### src/rtl/cache_pkg.sv
`default_nettype none
// ============================================================================
// Module      : cache_pkg
// Description : Cache-to-memory arbitration types: arbiter state encoding and
//               the identity of the last side granted the RAM port.
// Revision    : 1.0 - initial release
// ============================================================================
package cache_pkg;

    typedef enum logic [1:0] {
        ARB_IDLE = 2'd0,
        ARB_D    = 2'd1,
        ARB_I    = 2'd2
    } arb_state_t;

    typedef enum logic {
        GRANT_I = 1'b0,
        GRANT_D = 1'b1
    } grant_t;

endpackage
`default_nettype wire

### src/rtl/cpu_types_pkg.sv
`default_nettype none
// ============================================================================
// Module      : cpu_types_pkg
// Description : Shared CPU-side types: the RAM status code reported by the
//               memory model/controller and the basic machine word.
// Revision    : 1.0 - initial release
// ============================================================================
package cpu_types_pkg;

    localparam int c_WORD_W = 32;

    typedef logic [c_WORD_W-1:0] word_t;

    // Status presented by the RAM on ramstate.
    typedef enum logic [1:0] {
        FREE   = 2'd0,
        BUSY   = 2'd1,
        ACCESS = 2'd2,
        ERROR  = 2'd3
    } ramstate_t;

endpackage
`default_nettype wire

### src/rtl/mem_arbiter.sv
`default_nettype none
// ============================================================================
// Module      : mem_arbiter
// Description : Responder side of the cache-to-memory protocol. Arbitrates
//               the icache and dcache onto one shared, variable-latency RAM
//               port. A grant is held until the RAM reports ACCESS or the
//               granted requester withdraws; one idle cycle separates grants.
//
// Ports       : CLK, RST            clock, asynchronous active-high reset
//               iREN/iaddr          instruction read request
//               iwait/iload         instruction completion / read data
//               dREN/dWEN/daddr/dstore  data read/write request
//               dwait/dload         data completion / read data
//               ramREN/ramWEN/ramaddr/ramstore  RAM request
//               ramload/ramstate    RAM read data / status
//
// Build macro : ARB_RR_EN - when defined, simultaneous requests in idle are
//               granted round-robin against the last completed side; when
//               undefined the data side always wins.
// Revision    : 1.0 - initial release
// ============================================================================
module mem_arbiter
    import cpu_types_pkg::*;
    import cache_pkg::*;
#(
    parameter int ADDR_W = 32,
    parameter int DATA_W = 32
) (
    input  logic              CLK,
    input  logic              RST,
    // icache side
    input  logic              iREN,
    input  logic [ADDR_W-1:0] iaddr,
    output logic              iwait,
    output logic [DATA_W-1:0] iload,
    // dcache side
    input  logic              dREN,
    input  logic              dWEN,
    input  logic [ADDR_W-1:0] daddr,
    input  logic [DATA_W-1:0] dstore,
    output logic              dwait,
    output logic [DATA_W-1:0] dload,
    // RAM side
    output logic              ramREN,
    output logic              ramWEN,
    output logic [ADDR_W-1:0] ramaddr,
    output logic [DATA_W-1:0] ramstore,
    input  logic [DATA_W-1:0] ramload,
    input  logic [1:0]        ramstate
);

    arb_state_t r_state;
    arb_state_t w_next_state;
    logic       w_dreq;
    logic       w_access;
    logic       w_pick_d;

    assign w_dreq   = dREN | dWEN;
    // BUSY, ERROR and FREE all mean "not done yet": the strobes are simply
    // held so the RAM retries the same access.
    assign w_access = (ramstate_t'(ramstate) == ACCESS);

`ifdef ARB_RR_EN
    // Remembers which side completed last so that, with both sides pending
    // in idle, the other side is served next.
    grant_t r_last_grant;

    always_ff @(posedge CLK or posedge RST) begin
        if (RST) begin
            r_last_grant <= GRANT_I;
        end else if ((r_state == ARB_D) && w_dreq && w_access) begin
            r_last_grant <= GRANT_D;
        end else if ((r_state == ARB_I) && iREN && w_access) begin
            r_last_grant <= GRANT_I;
        end
    end

    assign w_pick_d = (r_last_grant == GRANT_I);
`else
    assign w_pick_d = 1'b1;
`endif

    always_ff @(posedge CLK or posedge RST) begin
        if (RST) begin
            r_state <= ARB_IDLE;
        end else begin
            r_state <= w_next_state;
        end
    end

    // Outputs are a pure function of the granted side and the live inputs;
    // whoever is not granted sees wait=1/load=0 even if ACCESS shows up.
    always_comb begin
        w_next_state = r_state;
        iwait        = 1'b1;
        dwait        = 1'b1;
        iload        = '0;
        dload        = '0;
        ramREN       = 1'b0;
        ramWEN       = 1'b0;
        ramaddr      = '0;
        ramstore     = '0;

        case (r_state)
            ARB_IDLE: begin
                if (w_dreq && (w_pick_d || !iREN)) begin
                    w_next_state = ARB_D;
                end else if (iREN) begin
                    w_next_state = ARB_I;
                end
            end

            ARB_D: begin
                if (w_dreq) begin
                    ramaddr  = daddr;
                    ramstore = dstore;
                    // A simultaneous read and write is treated as a write.
                    ramWEN   = dWEN;
                    ramREN   = dREN & ~dWEN;
                    if (w_access) begin
                        dwait        = 1'b0;
                        dload        = dWEN ? '0 : ramload;
                        w_next_state = ARB_IDLE;
                    end
                end else begin
                    // Request withdrawn: drop the strobes and release.
                    w_next_state = ARB_IDLE;
                end
            end

            ARB_I: begin
                if (iREN) begin
                    ramaddr = iaddr;
                    ramREN  = 1'b1;
                    if (w_access) begin
                        iwait        = 1'b0;
                        iload        = ramload;
                        w_next_state = ARB_IDLE;
                    end
                end else begin
                    w_next_state = ARB_IDLE;
                end
            end

            default: begin
                w_next_state = ARB_IDLE;
            end
        endcase
    end

endmodule
`default_nettype wire
### config.mk
export PLATFORM = ihp-sg13g2
export DESIGN_NAME = mem_arbiter
export DESIGN_NICKNAME = d
export VERILOG_FILES = /design/src/rtl/cache_pkg.sv /design/src/rtl/cpu_types_pkg.sv /design/src/rtl/mem_arbiter.sv
export SDC_FILE = /design/constraint.sdc
export NUM_CORES = 1
export LEC_CHECK = 0
export BUFFER_PORTS_ARGS = -buffer_cell sg13g2_buf_2
export CAP_MARGIN = 0
export CORE_MARGIN = 35
export CORE_UTILIZATION = 30
export DETAILED_ROUTE_END_ITERATION = 7
export GPL_ROUTABILITY_DRIVEN = 1
export MAX_ROUTING_LAYER = Metal4
export PLACE_DENSITY = 0.81
export SLEW_MARGIN = 20
export SYNTH_ARGS = -nofsm -noshare
export SYNTH_HDL_FRONTEND = slang
export SYNTH_SLANG_ARGS = --single-unit
### constraint.sdc
create_clock -name CLK -period 1.5 [get_ports CLK]
set_clock_uncertainty 0.2 [all_clocks]
set_input_delay 0.3 -clock CLK [delete_from_list [all_inputs] [get_ports CLK]]
set_output_delay 0.3 -clock CLK [all_outputs]
set_load 0.01 [all_outputs]
Yosys cells after proc, flatten, opt, wreduce, memory -nomap -nowiden:

Index checks and enable logic that the tools add are counted.

* multipliers: 0
* multiplexer cells: 28
* order comparisons: 0
* divide/modulo/power cells: 0
* bitwise operators: 3
* reduce and logical (&&, ||, !) cells: 1
* eq/ne operators: 4
* shifts and indexed selects: 0
* $add $sub $neg: 0

Operators with widths (count)
* 2-to-1 mux 32 bit: 11
* case mux 32 bit (2 select lines): 1
* 2-to-1 mux 2 bit: 5
* 2-to-1 mux 1 bit: 9
* case mux 2 bit (3 select lines): 1
* == test 2 bit (second input constant): 2
* != test 3 bit (second input constant): 1
* == test 2 x 1 -> 1 bit (second input constant): 1
* logical NOT 2 bit: 1
* case mux 1 bit (2 select lines): 1
* bitwise AND 1 bit: 1
* inverter 1 bit: 1
* OR 1 bit: 1

* memories: 0
* logic and storage cells: 37
* latch bits: 0
* bits in writable memories: 0
* output and inout port bits: 132
* input bits: 135
* bits in read-only memories: 0
* register bits: 2

Logic depth before layout (Yosys ltp):

* word-level depth: 4
* mapped depth: 6

Worst setup path after synthesis:

OpenSTA, ideal clock, no wires.

* path type: input to output
* start: input iREN
* end: output ramaddr[15]
* stages: 6
* arrival: 0.790 ns
* setup slack: 0.210 ns
* cell sequence: nand3b_1 > buf_1 > buf_4 > buf_2 > nor2_1 > a21o_1

* word-level cells in the longest chain between the ends: 2

Ends and longest elaborated chain
* start: declaration: RTL line mem_arbiter.sv:32 `input logic iREN,`
* 2-to-1 mux 32 bit: RTL line mem_arbiter.sv:132 `if (iREN) begin`
* case mux 32 bit (2 select lines): RTL line mem_arbiter.sv:104 `case (r_state)`
* end: declaration: RTL line mem_arbiter.sv:46 `output logic [ADDR_W-1:0] ramaddr,`

Every way passes these cells.

Final worst setup path:

* start: register r_state[0]
* end: output dload[18]

* word-level cells in the longest chain between the ends: 2

Ends and longest elaborated chain
* start: declaration: RTL line mem_arbiter.sv:52 `arb_state_t r_state;`
* start signal: assignment: RTL line mem_arbiter.sv:87 `r_state <= w_next_state;`
* == test 2 x 1 -> 1 bit: RTL line mem_arbiter.sv:104
* 2-to-1 mux 32 bit: RTL line mem_arbiter.sv:104
* end: declaration: RTL line mem_arbiter.sv:42 `output logic [DATA_W-1:0] dload,`

Every way passes these cells.

==> run_summary.xml <==
<?xml version="1.0" encoding="UTF-8"?>
<metrics>
  <group name="logic_synthesis">
    <metric name="ys_ff_latch" unit="">2</metric>
    <metric name="yosysWarningCount" unit="">1</metric>
    <metric name="synth_top_area_share" unit="">0.301</metric>
    <metric name="synthesis.area" unit="mm2">0.00234</metric>
    <metric name="synthDistinctLibCells" unit="">16</metric>
    <metric name="yosysSeqAreaShare" unit="">0.0418</metric>
    <metric name="netlist_instances" unit="">266</metric>
    <metric name="post_synth.cell_area_avg" unit="um2">8.81</metric>
    <metric name="synth_nets" unit="">401</metric>
    <metric name="post-synth-top-area-cell" unit="">nor2_1</metric>
    <metric name="post_synth_main_area_contributors" unit="">nor2_1, a21o_1, and2_1</metric>
  </group>
  <group name="setup_path">
    <metric name="critPathMostFrequentCell" unit="">buf_2</metric>
    <metric name="max_stage_delay" unit="ns">0.19</metric>
    <metric name="crit_path_start_kind" unit="">flop</metric>
    <metric name="worst-endpoint-required" unit="ns">1.00</metric>
    <metric name="critical_path.endpoint_type" unit="">output pin</metric>
    <metric name="critPathLaunch" unit="">r_state[0]</metric>
    <metric name="worst_r2r_dst" unit="">r_state[1]</metric>
    <metric name="r2r_slack" unit="ns">0.69</metric>
    <metric name="critical-path-slowest-cell" unit="">dfrbpq_1</metric>
    <metric name="r2r_start" unit="">r_state[0]</metric>
    <metric name="timing_worst_setup_path_type" unit="">reg -&gt; out</metric>
    <metric name="worst-r2r-cell-count" unit="">4</metric>
    <metric name="path_cells" unit="">nor2b_2 -&gt; buf_2 -&gt; nand3b_1 -&gt; buf_8 -&gt; buf_16 -&gt; nor2_2 -&gt; buf_2</metric>
    <metric name="critical_path_peak_fanout" unit="">8</metric>
    <metric name="worst-endpoint-arrival" unit="ns">1.08</metric>
  </group>
  <group name="finish">
    <metric name="diodes" unit="">0</metric>
    <metric name="layout_top_registers" unit="">r_state x2</metric>
    <metric name="layout-drive-gt1-share" unit="">0.630</metric>
    <metric name="largest_reg_flops" unit="">2</metric>
    <metric name="num-fill-cells" unit="">305</metric>
    <metric name="fin_cells" unit="">571</metric>
    <metric name="area.growth.synth_to_final" unit="%">151</metric>
    <metric name="nets" unit="">708</metric>
    <metric name="layout.core_utilization" unit="">0.801</metric>
    <metric name="max_flop_register" unit="">r_state</metric>
  </group>
  <group name="timing">
    <metric name="worst_slew_pin_slew" unit="ns">0.123</metric>
    <metric name="achievable-frequency" unit="MHz">635</metric>
    <metric name="fanout_violations" unit="">0</metric>
    <metric name="timing.final.crit_period" unit="ns">1.58</metric>
    <metric name="report.final.hold_viol_count" unit="">0</metric>
    <metric name="fin_setup_tns" unit="ns">-3.99</metric>
    <metric name="layout_setup_ws" unit="ns">-0.0754</metric>
    <metric name="post-route-period-util" unit="">1.05</metric>
    <metric name="rsz0062_at_grt" unit="">yes</metric>
    <metric name="maxSlewViolCount" unit="">0</metric>
    <metric name="final.hold.worst_slack" unit="ns">0.122</metric>
    <metric name="slew-limit-headroom" unit="">0.951</metric>
    <metric name="finalSetupViolCount" unit="">100</metric>
  </group>
  <group name="floorplanning">
    <metric name="die-height" unit="um">158</metric>
    <metric name="initial_core_util" unit="">0.319</metric>
    <metric name="fp.dieW" unit="um">158</metric>
    <metric name="taps" unit="">0</metric>
    <metric name="total_die_area" unit="mm2">0.0251</metric>
    <metric name="top_level_ports" unit="">267</metric>
    <metric name="floorplan.core_area" unit="mm2">0.00734</metric>
    <metric name="rows" unit="">22</metric>
  </group>
  <group name="grt">
    <metric name="first_global_vias" unit="">2438</metric>
    <metric name="global_route.overflow_total" unit="">0</metric>
    <metric name="initial_antenna_violation_count" unit="">0</metric>
    <metric name="maximum_number_of_pins_on_one_net_before_global_route_repair" unit="">9</metric>
    <metric name="grt_usage" unit="">0.121</metric>
    <metric name="wire_length_of_the_first_global_routing_pass" unit="um">22200</metric>
  </group>
  <group name="cts">
    <metric name="clock_tree_from_tritoncts" unit="">built</metric>
    <metric name="clkTransAtPathRegs" unit="ns">0.02</metric>
    <metric name="clock_latency" unit="ns">0.15</metric>
    <metric name="cts_buffers" unit="">3</metric>
    <metric name="ctsRootBufferMaster" unit="">buf_4</metric>
    <metric name="ctsLongestPathBuffers" unit="">2</metric>
    <metric name="total_of_hold_buffers_inserted_after_clock_tree_synthesis" unit="">0</metric>
    <metric name="htree_levels" unit="">1</metric>
    <metric name="number_of_sinks_driven_by_the_clock_tree" unit="">2</metric>
  </group>
  <group name="pwr">
    <metric name="power.combinational.fraction" unit="">0.798</metric>
    <metric name="net_switching_fraction_of_the_power" unit="">0.348</metric>
    <metric name="internal_power" unit="mW">0.561</metric>
    <metric name="power_density" unit="mW/mm2">146</metric>
    <metric name="share_of_power_burned_in_registers" unit="">0.090</metric>
    <metric name="clock_power_share" unit="">0.112</metric>
    <metric name="leakage" unit="nW">166</metric>
    <metric name="power_switching" unit="mW">0.299</metric>
    <metric name="worst_ir_drop_vdd" unit="mV">2.50</metric>
  </group>
  <group name="placement">
    <metric name="place_hpwl" unit="um">16600</metric>
    <metric name="place_congestion" unit="">0.805</metric>
    <metric name="post-place-cells" unit="">555</metric>
    <metric name="port_buffers" unit="">266</metric>
  </group>
  <group name="min_path">
    <metric name="hold_crit_start" unit="">iREN</metric>
    <metric name="whs_path_depth" unit="">2</metric>
    <metric name="hold_path_end" unit="">r_state[1]</metric>
    <metric name="holdCritPathClass" unit="">in -&gt; reg</metric>
  </group>
  <group name="run">
    <metric name="drv.max_cap_violation_count" unit="">0</metric>
  </group>
  <group name="routing">
    <metric name="vias" unit="">2649</metric>
    <metric name="totalWireLength" unit="um">19500</metric>
    <metric name="detail_route.wl_per_cell" unit="um">34.1</metric>
    <metric name="routed_via_density" unit="">4.64</metric>
    <metric name="drtPass1Iterations" unit="">4</metric>
    <metric name="initial_drc_count" unit="">192</metric>
    <metric name="post-route-drc-count" unit="">0</metric>
    <metric name="final_antenna_net_count" unit="">0</metric>
  </group>
  <group name="run_status">
    <metric name="failed_checks" unit="">setup timing</metric>
    <metric name="outcome" unit="">finished with violations</metric>
  </group>
</metrics>
## cells in the mapped netlist
cell and count:
a21o_1 32, a21oi_1 1, and2_1 33, and4_1 1, buf_1 6, buf_2 10, buf_4 1, buf_8 6
dfrbpq_1 2, inv_1 35, nand2_1 36, nand3b_1 2, nor2_1 97, nor2b_1 1, nor2b_2 2, or2_1 1
## worst max-delay path: cells and delay by family, from the launching register on
family                 cells  cell delay [ns]
and+or+nand+nor            3             0.32
buffers and inverters      4             0.42
DFF                        1             0.19
## how the worst max path moves through the flow
stage / to / cells past startpoint
after floorplan: ramaddr[15] / 6
after global placement: ramstore[25] / 7
after detailed placement: ramstore[22] / 7
after CTS: ramaddr[0] / 6
after global routing: dload[18] / 7
final: dload[18] / 7
## per-stage QoR
stage / worst slack (ns) / total power, mW / area (um2)
CTS: -0.0655 / 0.742 / 5230
finish: -0.0754 / 0.860 / 5880
detailed placement: -0.0394 / 0.566 / 4880
global route: -0.141 / 0.901 / 5880
global placement: -0.00708 / 0.558 / 4880
floorplan: 0.210 / 0.301 / 2340
## per-layer routing
metal   track usage  routed length [um]  vias up
Metal1            -                   -     1394
Metal2        0.225               11200     1190
Metal3        0.135                7870       65
Metal4            0                 349        0
Metal5            -                   0        -
## power groups by stage
stage / clock [mW] / sequential (mW) / combinational (mW)
finish: 0.0967 / 0.0772 / 0.687
floorplan: 0 / 0.0775 / 0.223
global placement: 0 / 0.0774 / 0.481
detailed placement: 0 / 0.0774 / 0.489
CTS: 0.0975 / 0.0770 / 0.567
global route: 0.102 / 0.0773 / 0.722
## placed cells by master, fill, tap and decap left out, drive strengths merged
master | Yosys | routed
and4 | 1 | 1
a21o | 32 | 32
nand3b | 2 | 2
inv | 35 | 35
and2 | 33 | 33
a21oi | 1 | 1
nand2 | 36 | 36
nor2b | 3 | 3
or2 | 1 | 1
dfrbpq | 2 | 2
nor2 | 97 | 97
buf | 23 | 328
## timing repair
item,CTS,global route
pin swaps,40,31
setup endpoints to repair,66,125
endpoints found under the hold margin,0,0
setup buffers,9,4
gates resized for setup,40,84
## area by class of cell
cell class / count / area, um2 / area share
Clock buffer: 3 / 43.5 / 0.00740
Inverter: 35 / 192 / 0.0327
Multi-Input combinational cell: 206 / 1910 / 0.325
Sequential cell: 2 / 98.0 / 0.0167
Timing Repair Buffer: 325 / 3640 / 0.618
## cell families after synthesis
group	after synthesis	share of synthesized area
AND/OR/NAND/NOR	173	0.576
buffers and inverters	58	0.205
AO/OA/AOI/OAI	33	0.177
flip-flops	2	0.0418
No activity file was read; power rests on OpenSTA's default activity.
